$ cat src/rtl/bbox_seek.sv
// Frame-level bounding-box finder: tracks min/max column/row and hit count of foreground
// pixels in a raster stream, publishing a held result with a validity verdict at frame end.
module bbox_seek #(
  parameter int unsigned IMG_W    = 1024,
  parameter int unsigned IMG_H    = 755,
  parameter int unsigned DATA_W   = 8,
  parameter int unsigned THRESH   = 0,
  parameter int unsigned MIN_HITS = 16,
  parameter int unsigned CNT_W    = 11,
  parameter int unsigned HIT_W    = 20
) (
  input  logic              sclk,
  input  logic              rst_n,
  input  logic [DATA_W-1:0] pi_data,
  input  logic              pi_flag,
  input  logic              pi_sof,
  output logic [CNT_W-1:0]  x_min,
  output logic [CNT_W-1:0]  x_max,
  output logic [CNT_W-1:0]  y_min,
  output logic [CNT_W-1:0]  y_max,
  output logic [HIT_W-1:0]  hit_cnt,
  output logic              box_valid,
  output logic              po_flag,
  output logic              frame_err
);

  localparam logic [CNT_W-1:0]  ColLast = CNT_W'(IMG_W - 1);
  localparam logic [CNT_W-1:0]  RowLast = CNT_W'(IMG_H - 1);
  localparam logic [HIT_W-1:0]  HitMax  = '1;
  localparam logic [HIT_W-1:0]  MinHits = HIT_W'(MIN_HITS);
  localparam logic [DATA_W-1:0] Thresh  = DATA_W'(THRESH);

  typedef enum logic [0:0] {StWaitSof, StActive} state_e;

  state_e             r_state, w_state_nxt;
  logic [CNT_W-1:0]   r_col, w_col_nxt, r_row, w_row_nxt;
  logic [CNT_W-1:0]   r_wx_min, w_wx_min_nxt, r_wx_max, w_wx_max_nxt;
  logic [CNT_W-1:0]   r_wy_min, w_wy_min_nxt, r_wy_max, w_wy_max_nxt;
  logic [HIT_W-1:0]   r_whits, w_whits_nxt;
  logic [CNT_W-1:0]   r_x_min, w_x_min_nxt, r_x_max, w_x_max_nxt;
  logic [CNT_W-1:0]   r_y_min, w_y_min_nxt, r_y_max, w_y_max_nxt;
  logic [HIT_W-1:0]   r_hit_cnt, w_hit_cnt_nxt;
  logic               r_box_valid, w_box_valid_nxt;
  logic               r_po_flag, w_po_flag_nxt, r_frame_err, w_frame_err_nxt;

  logic               w_restart, w_accept, w_fg, w_last, w_err, w_valid;
  logic [CNT_W-1:0]   w_col, w_row;
  logic [CNT_W-1:0]   w_bx_min, w_bx_max, w_by_min, w_by_max;
  logic [CNT_W-1:0]   w_ax_min, w_ax_max, w_ay_min, w_ay_max;
  logic [HIT_W-1:0]   w_bhits, w_ahits;

  always_comb begin
    // A qualified SOF always restarts at (0,0) on seeded accumulators, from either state.
    w_restart = pi_flag & pi_sof;
    w_accept  = pi_flag & (w_restart | (r_state == StActive));
    w_col     = w_restart ? '0 : r_col;
    w_row     = w_restart ? '0 : r_row;
    w_fg      = pi_data > Thresh;
    w_bx_min  = w_restart ? ColLast : r_wx_min;
    w_bx_max  = w_restart ? '0      : r_wx_max;
    w_by_min  = w_restart ? RowLast : r_wy_min;
    w_by_max  = w_restart ? '0      : r_wy_max;
    w_bhits   = w_restart ? '0      : r_whits;

    w_ax_min  = (w_fg && (w_col < w_bx_min)) ? w_col : w_bx_min;
    w_ax_max  = (w_fg && (w_col > w_bx_max)) ? w_col : w_bx_max;
    w_ay_min  = (w_fg && (w_row < w_by_min)) ? w_row : w_by_min;
    w_ay_max  = (w_fg && (w_row > w_by_max)) ? w_row : w_by_max;
    w_ahits   = (w_fg && (w_bhits != HitMax)) ? w_bhits + HIT_W'(1) : w_bhits;

    w_last    = w_accept & ~w_restart & (r_col == ColLast) & (r_row == RowLast);
    w_err     = w_restart & (r_state == StActive) & ((r_col != '0) | (r_row != '0));
    w_valid   = w_ahits >= MinHits;

    w_state_nxt     = r_state;
    w_col_nxt       = r_col;
    w_row_nxt       = r_row;
    w_wx_min_nxt    = r_wx_min;
    w_wx_max_nxt    = r_wx_max;
    w_wy_min_nxt    = r_wy_min;
    w_wy_max_nxt    = r_wy_max;
    w_whits_nxt     = r_whits;
    w_x_min_nxt     = r_x_min;
    w_x_max_nxt     = r_x_max;
    w_y_min_nxt     = r_y_min;
    w_y_max_nxt     = r_y_max;
    w_hit_cnt_nxt   = r_hit_cnt;
    w_box_valid_nxt = r_box_valid;
    w_po_flag_nxt   = 1'b0;
    w_frame_err_nxt = 1'b0;

    if (w_accept) begin
      if (w_last) begin
        w_state_nxt     = StWaitSof;
        w_col_nxt       = '0;
        w_row_nxt       = '0;
        w_wx_min_nxt    = ColLast;
        w_wx_max_nxt    = '0;
        w_wy_min_nxt    = RowLast;
        w_wy_max_nxt    = '0;
        w_whits_nxt     = '0;
        w_x_min_nxt     = w_valid ? w_ax_min : '0;
        w_x_max_nxt     = w_valid ? w_ax_max : '0;
        w_y_min_nxt     = w_valid ? w_ay_min : '0;
        w_y_max_nxt     = w_valid ? w_ay_max : '0;
        w_hit_cnt_nxt   = w_ahits;
        w_box_valid_nxt = w_valid;
        w_po_flag_nxt   = 1'b1;
      end else begin
        w_state_nxt     = StActive;
        w_wx_min_nxt    = w_ax_min;
        w_wx_max_nxt    = w_ax_max;
        w_wy_min_nxt    = w_ay_min;
        w_wy_max_nxt    = w_ay_max;
        w_whits_nxt     = w_ahits;
        w_frame_err_nxt = w_err;
        if (w_col == ColLast) begin
          w_col_nxt = '0;
          w_row_nxt = w_row + CNT_W'(1);
        end else begin
          w_col_nxt = w_col + CNT_W'(1);
          w_row_nxt = w_row;
        end
      end
    end
  end

  always_ff @(posedge sclk or negedge rst_n) begin
    if (!rst_n) begin
      r_state     <= StWaitSof;
      r_col       <= '0;
      r_row       <= '0;
      r_wx_min    <= ColLast;
      r_wx_max    <= '0;
      r_wy_min    <= RowLast;
      r_wy_max    <= '0;
      r_whits     <= '0;
      r_x_min     <= '0;
      r_x_max     <= '0;
      r_y_min     <= '0;
      r_y_max     <= '0;
      r_hit_cnt   <= '0;
      r_box_valid <= 1'b0;
      r_po_flag   <= 1'b0;
      r_frame_err <= 1'b0;
    end else begin
      r_state     <= w_state_nxt;
      r_col       <= w_col_nxt;
      r_row       <= w_row_nxt;
      r_wx_min    <= w_wx_min_nxt;
      r_wx_max    <= w_wx_max_nxt;
      r_wy_min    <= w_wy_min_nxt;
      r_wy_max    <= w_wy_max_nxt;
      r_whits     <= w_whits_nxt;
      r_x_min     <= w_x_min_nxt;
      r_x_max     <= w_x_max_nxt;
      r_y_min     <= w_y_min_nxt;
      r_y_max     <= w_y_max_nxt;
      r_hit_cnt   <= w_hit_cnt_nxt;
      r_box_valid <= w_box_valid_nxt;
      r_po_flag   <= w_po_flag_nxt;
      r_frame_err <= w_frame_err_nxt;
    end
  end

  assign x_min     = r_x_min;
  assign x_max     = r_x_max;
  assign y_min     = r_y_min;
  assign y_max     = r_y_max;
  assign hit_cnt   = r_hit_cnt;
  assign box_valid = r_box_valid;
  assign po_flag   = r_po_flag;
  assign frame_err = r_frame_err;

endmodule

$ cat config.mk
export PLATFORM = ihp-sg13g2
export DESIGN_NAME = bbox_seek
export DESIGN_NICKNAME = d
export VERILOG_FILES = /design/src/rtl/bbox_seek.sv
export SDC_FILE = /design/constraint.sdc
export NUM_CORES = 1
export LEC_CHECK = 0
export ABC_AREA = 1
export BUFFER_PORTS_ARGS = -buffer_cell sg13g2_buf_2
export CORE_MARGIN = 22
export CORE_UTILIZATION = 47
export DETAILED_ROUTE_END_ITERATION = 8
export PLACE_DENSITY_LB_ADDON = 0.12
export SETUP_SLACK_MARGIN = 0.1
export SLEW_MARGIN = 30
export SYNTH_ARGS = -nofsm -noshare
export SYNTH_HDL_FRONTEND = slang
export SYNTH_SLANG_ARGS = --single-unit
$ cat constraint.sdc
create_clock -name sclk -period 2.2 [get_ports sclk]
set_input_delay 0 -clock sclk [delete_from_list [all_inputs] [get_ports sclk]]
set_output_delay 0 -clock sclk [all_outputs]
set_load 0.005 [all_outputs]
# Word-level counts from Yosys, hierarchy flattened
# Index checks and enable logic that the tools add are counted.
# Widths: inputs -> output; s select.
# classes
reduce_logical,8
order_cmp,6
add_sub_neg,3
n_eq_ne,4
muxes,30
n_bitwise,10
# op_table
op,n
$mux 11,22
$mux 20,3
$eq 11x10->1 const B,3
$add 11x1->11 const B,2
$gt 11x11->1,2
$lt 11x11->1,2
$reduce_bool 11->1,2
$add 20x1->20 const B,1
$ge 20x5->1 const B,1
$ne 20x20->1 const B,1
$gt 8x1->1 const B,1
$and 1x1->1,7
$logic_and 1x1->1,5
$mux 1,5
$or 1x1->1,2
$reduce_and 2->1,1
$not 1->1,1
# totals
input_bits,12
reg_bits,154

# Logic depth before layout (Yosys ltp)
# Gate-level depths: netlist of run 1.
# logic_depth
word_depth,8
mapped_depth,21
ltp_nobuf,19

# Worst setup path before layout of run 1
# No wires, ideal clock.
# synth_path
path_kind,reg2reg
startpoint,reg r_col[2]
endpoint,reg r_row[10]
path_slack_ns,0.361
period_less_slack_ns,1.839
arrival_time_ns,1.716
setup_ns,0.123
path_stages_with_launch,14
path_cell_list,dfrbpq_1 -> buf_4 -> nand2_2 -> nor3_2 -> nand2_2 -> nor2_2 -> nand3_1 -> nor3_2 -> nand3_1 -> nor3_2 -> nand4_1 -> nor3_2 -> nand3_1 -> xnor2_1
# synth_between
elab_chain_len,4
# synth_rtl
element,line_no,text
from (decl),36,"logic [CNT_W-1:0] r_col, w_col_nxt, r_row, w_row_nxt;"
from (signal assigned),148,r_col <= w_col_nxt;
$mux 11 / $eq 11x10->1 (equally long branches),"56, 71",
$eq 11x10->1 / $and 1x1->1 (equally long branches),"117, 71",
$mux 11 / $and 1x1->1 (equally long branches),"117, 71",
$mux 11 *,93,if (w_last) begin
to (signal assigned),149,r_row <= w_row_nxt;
to (decl),36,
# Every way passes the cells marked *; elsewhere a longest branch is shown, timed or not.
# A chain may end at the register's enable or synchronous reset.

# Final worst setup path of run 1
# layout_path
startpoint,reg r_whits[0]
endpoint,"reg r_x_max[8], in the netlist x_max[8]"
# layout_between
elab_chain_len,6
# layout_rtl
element,line_no,text
from (decl),39,"logic [HIT_W-1:0] r_whits, w_whits_nxt;"
from (signal assigned),154,r_whits <= w_whits_nxt;
$mux 20 *,63,w_bhits = w_restart ? '0 : r_whits;
"parallel branches: the longest is 2 deep, another holds $add 20x1->20",-,
$mux 20 *,69,w_ahits = (w_fg && (w_bhits != HitMax)) ? w_bhits + HIT_W'(1) : w_bhits;
$ge 20x5->1 *,73,w_valid = w_ahits >= MinHits;
$mux 11 *,103,w_x_max_nxt = w_valid ? w_ax_max : '0;
to (signal assigned),156,r_x_max <= w_x_max_nxt;
to (decl),40,"logic [CNT_W-1:0] r_x_min, w_x_min_nxt, r_x_max, w_x_max_nxt;"
# Mark *: on every way between the ends.

==> impl.org, run 1 <==
** Outcome
- The flow ran to the end, but the final reports show violations.
- Violated checks :: max-fanout violations

** STA
- Worst slew margin relative to its limit :: 84.7%
- Final setup violation count :: 0
- Portion of the clock cycle consumed by the worst path in the final layout :: 88.7%
- Clock period minus final worst setup slack :: 1950 ps
- Worst clock skew :: 4.74 ps
- The final number of max-transition violations is 0.
- The number of endpoints with negative hold slack in the final report is 0.
- Setup TNS :: 0 ps
- Max-fanout violation count :: 1
- At the pin with the least slew margin, the transition time is 383 ps.
- Setup repair after global routing could not meet its margin everywhere.
- Max Clock Freq :: 512 MHz

** Setup path
- Traced cell by cell, the critical path runs through nand2_2 > nor2_2 > nand2_2 > nor2_2 > nand4_1 > nor2b_2 > nand2_2 > xnor2_1 > nor2b_1 > nand3_1 > nor2_1 > nand4_1 > buf_2 > buf_4 > buf_4 > buf_4 > nand3_1 > nand2_1.
- Along the worst path, the maximum fanout reaches 8.
- CP max stage delay :: 190 ps
- Flop2flop setup slack :: 250 ps
- Critical path data required time :: 2450 ps
- The worst register-to-register path ends at x_max[8]$_DFFE_PN0P_.
- Number of cells on the worst reg-to-reg path :: 18
- Slowest CP cell :: dfrbpq_1
- The critical path in this run is classified as flop to flop.
- The worst setup path is launched from a flop.
- Data on the critical path arrives at its endpoint at 2210 ps.
- STA classifies the critical path endpoint as a flop.
- The startpoint identified for the worst register-to-register timing path is r_whits[0]$_DFFE_PN0P_.

** Clock tree
- TritonCTS created 49 clock buffers.
- Worst-case clock buffer depth :: 3
- Clock tree from TritonCTS :: built
- Clock sink total :: 154
- Number of H-tree levels :: 5
- Root cell of the clock tree :: buf_8
- Insertion delay to the later sink of the worst-skew pair :: 370 ps
- Clock transition at path regs :: 30 ps

** Detailed routing
- Vias per cell :: 6.01
- The first detailed-routing pass ran for 5 iterations.
- Number of nets with antenna violations after routing :: 0
- Dividing the detail-routed wire length by the instance count gives 24.9 um.
- Number of vias after detailed routing :: 8282
- Overall routed net length :: 34400 um
- In the routed design, unresolved DRC markers number 0.
- Count of routing violations after the opening detailed-route iteration :: 378

** Floorplan
- For this configuration, the core starts out at a cell density of 48.1%.
- Inserted tap cell count :: 0
- I/O pins :: 79
- The die is 226 um wide.
- Row Count :: 47
- The die covers 50900 um^2.
- The total area inside the core boundary comes to 32200 um^2.
- Die Height :: 226 um

** Placement
- Routability congestion estimate :: 0.533
- Placed Cells incl. Taps :: 1300
- Half-perimeter wire length of the detailed placement result :: 27000 um
- # port buffers :: 78

** Finish
- The repair_antennas step left the layout with diodes totalling 0.
- The final layout contains 1387 nets.
- Proportion of layout cells with a drive suffix above 1 :: 14.9%
- The finished layout holds 1379 standard cells, fillers aside.
- Area added between synthesis and finish :: 20.9%

** Synthesis
- Primary flip-flop cell chosen by synthesis mapping :: dfrbpq_1
- Sequential cells were found to cover 48.7% of the synthesized design area.
- In the post-synthesis netlist, the biggest area contributors are dfrbpq_1 (49%), nand2_1 (16%), o21ai_1 (7.0%).
- Yosys Warn Count :: 1
- Synthesis inferred 154 register bits.
- After synthesis, the netlist uses 26 different library cells.
- Synth area leader :: dfrbpq_1
- Post-Synthesis Net Count :: 1146
- Gate count of the mapped netlist :: 1134
- Summed over its instances, the top area cell type makes up 48.7% of the synthesized netlist area.
- The cell area that synthesis handed to floorplanning was 15500 um^2.
- Commonest cells post-synth :: nand2_1 (331), dfrbpq_1 (154), o21ai_1 (120), inv_1 (112), nor2_1 (93)
- Count leader, synth :: nand2_1
- Dividing the synthesized area by the synthesized cell count gives 13.7 um^2.

** Global routing
- Pin count of the biggest net entering global routing :: 17
- Global-route usage over all layers :: 9.03%
- Busiest metal layer after global routing :: Metal2
- The via count of the first global-routing pass was 8506.
- For this run, global-route usage on Metal3 was measured as 15.3%.
- The initial antenna violation count came to 0.
- The first global-routing pass estimated 53900 um of wire.
- GR Metal4 Demand/Resource :: 0.173%
- Congestion Overflow GR :: 0
- In the global route stage, Metal2 resource usage came out at 21.3%.

** Worst hold path
- Worst Min Path Start :: pi_flag
- The worst hold path terminates at r_col[1]$_DFFE_PN0P_.
- The worst hold path was traced through 5 stages.
- Worst Hold Class :: input pin to flop

** Flow run
- Max-Cap Viols :: 0

** Power and ir drop
- Total power divided by cell area :: 441 nW/um^2
- For this design the static power due to leakage is 943 nW.
- IR analysis of the VDD net gives a maximum drop of 24.4 mV.
==> metrics by stage <==
stage / total power [mW] / setup WS [ps] / utilization [%] / hold slack (ps) / area, um^2
floorplan: 4.78 / 361 / - / 97.0 / 15500
global placement: 5.12 / 31.7 / 52.2 / 230 / 16800
detailed placement: 5.12 / -52.5 / 52.3 / 228 / 16800
CTS: 8.25 / 108 / 57.2 / 18.6 / 18400
global route: 8.56 / 73.0 / 58.1 / 64.2 / 18700
finish: 8.25 / 248 / 58.1 / 62.7 / 18700
==> logic make-up (layout without fill, tap and decap cells) <==
| kind of cell | count (synthesis) | after routing | synth area share (%) |
|---|---|---|---|
| AOI/OAI and AO/OA | 192 | 192 | 11.8 |
| and+or+nand+nor | 600 | 600 | 30.8 |
| buffers and inverters | 174 | 419 | 7.27 |
| xor gates and xnor gates | 10 | 10 | 0.937 |
| muxes | 4 | 4 | 0.468 |
| DFF | 154 | 154 | 48.7 |
==> flip-flops by register name, indices dropped and copies added, names as in the netlist <==
register / cells
y_min: 11
r_wx_min: 11
r_row: 11
po_flag: 1
r_col: 11
r_state: 1
x_min: 11
r_wx_max: 11
frame_err: 1
r_wy_min: 11
box_valid: 1
y_max: 11
x_max: 11
hit_cnt: 20
r_whits: 20
r_wy_max: 11
==> where the power goes <==
part           switching, mW  internal, mW
Sequential            0.0741          4.01
Combinational          0.721         0.329
Clock                  0.953          2.16
==> timing repair <==
action | CTS | global route
hold buffers | 1 | 0
endpoints found under the hold margin | 3 | 0
pin swaps | 2 | 16
setup buffers | 3 | 20
gates resized for setup | 5 | 41
endpoints found under the setup margin | 44 | 47
==> layout by cell type (no fill, tap or decap), types with 5 or more instances in the layout <==
cell type and count:
nand3_1 88, nand2_1 318, nor2_1 83, buf_8 34
nor3_1 20, dfrbpq_1 146, buf_1 146, nor2b_1 13
nor2_2 14, a221oi_1 6, o21ai_1 120, dfrbpq_2 8
buf_4 5, nand4_1 19, a21oi_1 34, buf_16 16
nand2_2 17, a22oi_1 30, nor3_2 8, nor4_1 11
buf_2 98, xnor2_1 7, inv_1 118
==> layout make-up <==
class	instances	area [um^2]
clock buffer	49	1500
sequential	154	7560
timing repair buffer	251	2060
clock inverter	6	32.7
multi-input combinational	806	6960
fill	1816	13500
inverter	113	621
==> critical path: cells and delay by family (launching register included) <==
kind	cells	cell delay, ps
xor+xnor	1	140
buf+inv	4	390
flops	1	190
simple gates	13	1110
==> per-layer routing <==
layer   wire length [um]  part of all wire, %
Metal2             17200                   50
Metal5                27                0.079
Metal4              1180                  3.4
Metal3             16000                   47
==> how the worst max path moves through the flow <==
stage / start / to / slack [ps] / cells after the start
3_5_place_dp: r_whits[1]$_DFFE_PN0P_ / x_max[6]$_DFFE_PN0P_ / -50 / 18
6_report: r_whits[0]$_DFFE_PN0P_ / x_max[8]$_DFFE_PN0P_ / 250 / 18
4_1_cts: r_whits[4]$_DFFE_PN0P_ / x_max[8]$_DFFE_PN0P_ / 110 / 19
2_1_floorplan: r_col[2]$_DFFE_PN0P_ / r_row[10]$_DFFE_PN0P_ / 360 / 13
3_3_place_gp: pi_data[2] / x_max[5]$_DFFE_PN0P_ / 30 / 16
5_1_grt: r_whits[10]$_DFFE_PN0P_ / x_max[5]$_DFFE_PN0P_ / 70 / 20
Power figures use the tool's default switching activity.
==> run 2: changes to the inputs <==
Settings changed: ABC_AREA 1 to 0.
==> impl.org, run 2 <==
** Outcome
- Status :: complete, but fails checks
- The final reports fail on max-fanout violations.

** Synthesis
- Share of Yosys cell area claimed by the top area cell type :: 46.5% (-2.2 points)
- Cell variety after synth :: 35 (+35%)
- Counting instances in the post-synthesis netlist gives the leading cell types as dfrbpq_1 (154), o21ai_1 (142), nand2_1 (118), nor2_1 (82), buf_1 (76).
- Flop and latch count out of synthesis :: 154 (unchanged)
- Ranked by total cell area, the synthesized netlist is headed by dfrbpq_1 (47%), o21ai_1 (7.9%), nand2_1 (5.3%).
- The number of warning messages in the yosys log was 1 (unchanged).
- Fraction of the yosys area taken by sequential cells :: 46.5% (-2.2 points)
- The net count after synthesis came to 1090 (-4.9%).
- The synthesized area per cell came to 15.0 um^2 (+10%).
- Count leader, synth :: dfrbpq_1
- The post-synthesis instance area is 16200 um^2 (+4.6%).
- dfrbpq_1 takes more of the synthesized area than any other cell.
- Gate count of the mapped netlist :: 1078 (-4.9%)
- For this run, the leading register cell type out of synthesis is dfrbpq_1.

** Global routing
- Number of antenna violations at the first check in global routing :: 0 (unchanged)
- Congestion Overflow GR :: 0 (unchanged)
- Pin count of the biggest net entering global routing :: 17 (unchanged)
- Global-route usage over all layers :: 9.15% (+0.13 points)
- The global-route wire length before repair was 56200 um (+4.2%).
- The via count of the first global-routing pass is 8416 (-1.1%).

** Floorplan
- Floorplan die area :: 52800 um^2 (+3.7%)
- Initial core utilization :: 48.2% (+0.17 points)
- The die width was 230 um (+1.9%).
- Row Count :: 48 (+2.1%)
- The area of the placeable core was 33600 um^2 (+4.3%).
- Inserted tap cell count :: 0 (unchanged)
- I/O pins :: 79 (unchanged)
- The die span in y was 230 um (+1.9%).

** Detailed routing
- The violation count after the first detailed-route iteration came to 406 (+7.4%).
- The average wire per cell in the routed design is 28.2 um (+13%).
- Post-detailed-route DRC marker count :: 0 (unchanged)
- Number of nets with antenna violations after routing :: 0 (unchanged)
- The final wirelength was 36200 um (+5.3%).
- The number of vias per cell after detailed routing came to 6.47 (+7.7%).
- The via count is 8293 (+0.13%).
- Pre-antenna DRT Iters :: 4 (-1)

** Finish
- Most frequent standard cell in the layout excluding fill and tap cells :: buf_1
- The fraction of the core area covered by cells at the end of the flow came to 56.3% (-1.8 points).
- Area of all placed cells without fillers :: 18900 um^2 (+1.1%)
- Proportion of layout cells with a drive suffix above 1 :: 13.3% (-1.5 points)
- The final cell count without fillers is 1282 (-7.0%).
- Area added between synthesis and finish :: 16.8%
- Final layout net count :: 1290 (-7.0%)
- Highest-count cells in the layout ignoring fill and taps :: buf_1 (156), dfrbpq_1 (153), o21ai_1 (142)
- The antenna diode count is 0 (unchanged).

** Placement
- The half-perimeter wire length of the detailed placement result is 27200 um (+0.65%).
- Placed Cells incl. Taps :: 1202 (-7.5%)
- The total of buffers placed on input and output ports was 78 (unchanged).
- Post-Place Setup Slack :: 38.7 ps (+91.2 ps)
- The total placed instance area was 17100 um^2 (+1.6%).
- Routability congestion estimate :: 0.512 (-4.0%)

** STA
- The worst-case clock skew was 7.43 ps (+2.69 ps).
- The number of endpoints with negative hold slack in the final report was 0 (unchanged).
- The minimum clock period is 2000 ps (+51.6 ps).
- Minimum setup slack in the final design :: 196 ps (-51.6 ps)
- Pin slew with the least headroom to its limit :: 367 ps (-15.2 ps)
- Max-fanout violation count :: 1 (unchanged)
- Setup repair after global routing could not meet its margin everywhere.
- Number of slew-limit violations in the final report :: 0 (unchanged)
- Max Clock Freq :: 499 MHz (-2.6%)
- Final setup violation count :: 0 (unchanged)
- The final critical-path share of the clock period came to 91.1% (+2.3 points).
- The setup TNS is 0 ps (unchanged).
- Worst slew margin relative to its limit :: 85.4% (+0.61 points)

** Clock tree
- The tree is rooted in a buf_8.
- Insertion delay to the later sink of the worst-skew pair :: 370 ps (about the same)
- The clock net sink count came to 154 (unchanged).
- The total clock buffers created by CTS was 49 (unchanged).
- Number of H-tree levels :: 5 (unchanged)
- The clock slew at the register clock pins of the worst setup and hold paths came to 30 ps (about the same).
- The number of buffers on the longest clock path is 3 (unchanged).
- Clock tree from TritonCTS :: built

** Setup path
- Dominant delay contributor by cell family on the critical path :: simple AND/OR/NAND/NOR gates
- STA classifies the critical path endpoint as a flop.
- The longest individual stage delay on the worst path was 260 ps (+70 ps).
- Data arrival, critical path :: 2250 ps (+40 ps)
- CP cell instances :: and4_2 > nand4_1 > nor3_2 > and2_1 > nand4_1 > nor3_2 > and4_1 > nand4_1 > o21ai_1 > a21oi_1
- Critical path data required time :: 2450 ps (about the same)
- By instance count, the cell type seen most on the critical path is nand4_1.
- The slowest stage of the critical path belongs to the cell dfrbpq_1.
- Top fanout value on the critical path :: 6 (-2)
- Crit start category :: flop
- The critical path is of the flop to flop type.
- Critical path buffer and inverter count :: 0 (-4)

** Power and ir drop
- The leakage power total came to 1020 nW (+8.6%).
- The ratio of total power to cell area was 409 nW/um^2 (-7.3%).
- The maximum VDD drop came to 12.4 mV (-49%).

** Worst hold path
- The worst hold path belongs to the class input pin to asynchronous set/reset pin.

** Flow run
- Max-Cap Viols :: 0 (unchanged)
==> run 2: changes by cell type in the layout (fill, tap and decap cells not counted), moves of 17 or more <==
cell,delta
or2_1,+17
xor2_1,+19
o21ai_1,+22
and2_1,+45
nand2_1,-200
a21o_1,+28
nand3_1,-29
inv_1,-68
==> run 2: final timing paths <==
check	from	endpoint	slack (ps)	cells after the start
worst max-delay path	r_col[0]$_DFFE_PN0P_	r_row[10]$_DFFE_PN0P_	200	10
worst min-delay path	rst_n	y_min[0]$_DFFE_PN0P_	50	2
worst max register to register	r_col[0]$_DFFE_PN0P_	r_row[10]$_DFFE_PN0P_	200	10
worst min register to register	hit_cnt[19]$_DFFE_PN0P_	hit_cnt[19]$_DFFE_PN0P_	280	2
max in group asynchronous	rst_n	x_min[9]$_DFFE_PN0P_	1580	4
min in group sclk	pi_sof	r_col[0]$_DFFE_PN0P_	200	4
==> run 2: stage by stage <==
| stage | hold slack (ps) | power (mW) |
|---|---|---|
| 6_report | 54.4 | 7.74 |
| 5_1_grt | 41.9 | 7.98 |
| 4_1_cts | 32.2 | 7.74 |
| 3_5_place_dp | 174 | 4.60 |
| 3_3_place_gp | 176 | 4.60 |
| 2_1_floorplan | 81.3 | 4.41 |
==> run 2: layout make-up <==
type / instances / area [um^2]
Sequential cell: 154 / 7550
Inverter: 46 / 258
Multi-Input combinational cell: 767 / 7480
Clock inverter: 6 / 32.7
Clock buffer: 49 / 1500
Fill cell: 1874 / 14700
Timing Repair Buffer: 260 / 2120
==> run 2: cell families after synthesis <==
family                 share of synthesized area (%)
XOR/XNOR                                        3.13
flip-flops                                      46.5
AO/OA/AOI/OAI                                   15.7
multiplexers                                    2.13
buffers and inverters                           7.64
AND/OR/NAND/NOR                                 24.9
==> run 2: what timing repair did <==
action                     4_1_cts  5_1_grt
pin swaps                        3       11
gates cloned                     0        0
setup buffers                    3       19
hold buffers                     3        0
gates resized for setup          1       16
setup endpoints to repair       32       57
hold endpoints to repair         2        0
==> run 2: per-layer routing <==
metal	routed length, um	GRT usage, %	share of wire (%)
Metal2	18500	21.9	51
Metal5	60	0	0.17
Metal4	893	0	2.5
Metal3	16800	15.4	46
==> run 2: power breakdown <==
| group | internal (mW) | total, mW | switching [mW] |
|---|---|---|---|
| Sequential | 3.87 | 3.96 | 0.0852 |
| Clock | 2.16 | 3.14 | 0.975 |
| Combinational | 0.254 | 0.643 | 0.389 |
| Total | 6.29 | 7.74 | 1.45 |
==> run 3: changes to the inputs <==
Settings changed: CORE_ASPECT_RATIO set to 0.6.
==> impl.org, run 3 (synthesis results as in run 2) <==
** Outcome
- The flow ran to the end, but the final reports show violations.
- Violated checks :: max-fanout violations

** Power and ir drop
- VDD IR max :: 5.24 mV (-58%)
- Total Power Consumption :: 7.78 mW (+0.60%)
- The ratio of total power to cell area is 410 nW/um^2 (+0.41%).
- Pleak :: 1020 nW (-0.36%)

** STA
- The maximum frequency from static timing analysis is 493 MHz (-1.2%).
- The final setup violation count came to 0 (unchanged).
- Worst clock skew :: 13.6 ps (+6.17 ps)
- Hold violation count in the final report :: 0 (unchanged)
- Portion of the clock cycle consumed by the worst path in the final layout :: 92.2% (+1.1 points)
- The number of max-fanout violations in the final report is 1 (unchanged).
- Number of slew-limit violations in the final report :: 0 (unchanged)
- The setup TNS came to 0 ps (unchanged).
- Post-Route Hold Slack :: 231 ps (+177 ps)
- Worst slew margin relative to its limit :: 86.6% (+1.3 points)
- Setup repair after global routing could not meet its margin everywhere.
- Clock period minus final worst setup slack :: 2030 ps (+24.5 ps)
- The slew of the pin with the lowest slew margin was 335 ps (-32.4 ps).

** Floorplan
- The number of well taps is 0 (unchanged).
- Initial core utilization :: 48.4% (+0.17 points)
- Floorplan die area :: 53300 um^2 (+1.0%)
- Die span in x :: 284 um (+24%)
- The number of primary I/O pins is 79 (unchanged).
- The number of cell rows is 37 (-23%).
- The area of the placeable core came to 33500 um^2 (-0.35%).
- Die Height :: 188 um (-18%)

** Clock tree
- The total clock buffers created by CTS is 49 (unchanged).
- Root cell of the clock tree :: buf_8
- Clock transition at path regs :: 30 ps (about the same)
- The number of buffers on the longest clock path is 3 (unchanged).
- The clock network latency to the later pin of the worst-skew pair came to 370 ps (about the same).
- Clock tree from TritonCTS :: built
- Number of H-tree levels :: 5 (unchanged)
- Clock sink total :: 154 (unchanged)

** Global routing
- Via count of the first global-routing pass :: 8727 (+3.7%)
- Congestion Overflow GR :: 0 (unchanged)
- The pin count of the biggest net entering global routing came to 17 (unchanged).
- Global-route usage over all layers :: 8.95% (-0.20 points)
- The global-route wire length before repair was 57300 um (+2.1%).
- Number of antenna violations at the first check in global routing :: 0 (unchanged)

** Detailed routing
- Overall routed net length :: 36400 um (+0.47%)
- Number of nets with antenna violations after routing :: 0 (unchanged)
- The number of vias per cell after detailed routing came to 6.38 (-1.4%).
- Total length of routed Metal3 wires :: 19200 um (+14%)
- Pre-antenna DRT Iters :: 5 (+1)
- The average wire per cell in the routed design was 28.3 um (+0.24%).
- Sum of routed wire segments on Metal2 :: 16500 um (-11%)
- The violation count after the first detailed-route iteration came to 363 (-11%).
- The wire length on Metal4 came to 584 um (-35%).
- The detailed-route DRC error count came to 0 (unchanged).
- The via count came to 8194 (-1.2%).

** Finish
- Area taken by multi-input logic gates :: 7450 um^2 (-0.41%)
- Most frequent standard cell in the layout excluding fill and tap cells :: buf_1
- The sequential cell area was 7540 um^2 (about the same).
- Final layout net count :: 1293 (+0.23%)
- Count of antenna diodes in the layout :: 0 (unchanged)
- Number of inserted filler cells in the final layout :: 1849 (-1.3%)
- Area added between synthesis and finish :: 17.0%
- Utilization after layout :: 56.6% (+0.31 points)
- In the layout the commonest cells are buf_1 (157), dfrbpq_1 (154), o21ai_1 (142).
- Proportion of layout cells with a drive suffix above 1 :: 12.8% (-0.50 points)

** Placement
- # port buffers :: 78 (unchanged)
- The half-perimeter wire length of the detailed placement result was 27900 um (+2.4%).
- The placer congestion estimate was 0.534 (+4.4%).

** Setup path
- Top fanout value on the critical path :: 8 (+2)
- The data required time of the worst path is 2450 ps (about the same).
- The worst setup path is of the flop to flop kind.
- STA classifies the critical path startpoint as a flop.
- The arrival time of the worst setup path came to 2280 ps (+30 ps).
- Crit end category :: flop

** Flow run
- The count of maximum capacitance violations was 0 (unchanged).

** Worst hold path
- The worst hold path belongs to the class input pin to flop.
run 3: path summary, 6_finish.rpt:
| kind | to | cells after the start | slack, ps | start |
|---|---|---|---|---|
| setup reg to reg | y_max[5]$_DFFE_PN0P_ | 13 | 170 | r_whits[1]$_DFFE_PN0P_ |
| min in group asynchronous | y_max[1]$_DFFE_PN0P_ | 2 | 240 | rst_n |
| hold / removal | r_col[0]$_DFFE_PN0P_ | 4 | 230 | pi_sof |
| hold reg to reg | hit_cnt[19]$_DFFE_PN0P_ | 2 | 280 | hit_cnt[19]$_DFFE_PN0P_ |
| setup / recovery | y_max[5]$_DFFE_PN0P_ | 13 | 170 | r_whits[1]$_DFFE_PN0P_ |
| max in group asynchronous | x_min[0]$_DFFE_PN0P_ | 6 | 1200 | rst_n |
run 3: area by class of cell:
class	instances	area share, %
clock buffer	49	7.93
inverter	46	1.35
sequential	154	39.8
clock inverter	6	0.172
timing repair buffer	263	11.5
multi-input combinational	767	39.3
run 3: stage by stage:
stage	instance area, um^2	setup slack (ps)	cells
floorplan	16200	296	1078
global placement	17200	134	1216
detailed placement	17200	95.7	1216
CTS	18900	112	1276
global route	19000	65.7	1285
finish	19000	172	1285
run 3: routing by layer:
metal | GRT usage, % | part of all wire [%] | up-vias
Metal3 | 17.3 | 53 | 125
Metal5 | 0.0449 | 0.36 | -
Metal2 | 18.5 | 45 | 3819
Metal1 | - | - | 4237
Metal4 | 0.0321 | 1.6 | 13
run 3: timing repair:
action,4_1_cts,5_1_grt
pin swaps,1,10
hold buffers,4,0
endpoints found under the setup margin,8,64
endpoints found under the hold margin,7,0
setup buffers,1,9
gates resized for setup,1,6
run 3: critical path, cell delays in order (launching register included):
cell and delay, ps:
dfrbpq_1 230, and4_2 260, nand4_1 130, buf_2 120, buf_1 80, nor2_2 110, nand4_1 140, nor2b_1 100
nor4_1 200, a21oi_2 110, buf_8 110, buf_1 110, buf_4 110, a21o_1 110
run 3: power by group:
| group | internal, mW | switching (mW) |
|---|---|---|
| clock | 2.16 | 1.01 |
| combinational | 0.258 | 0.397 |
| sequential | 3.87 | 0.0818 |
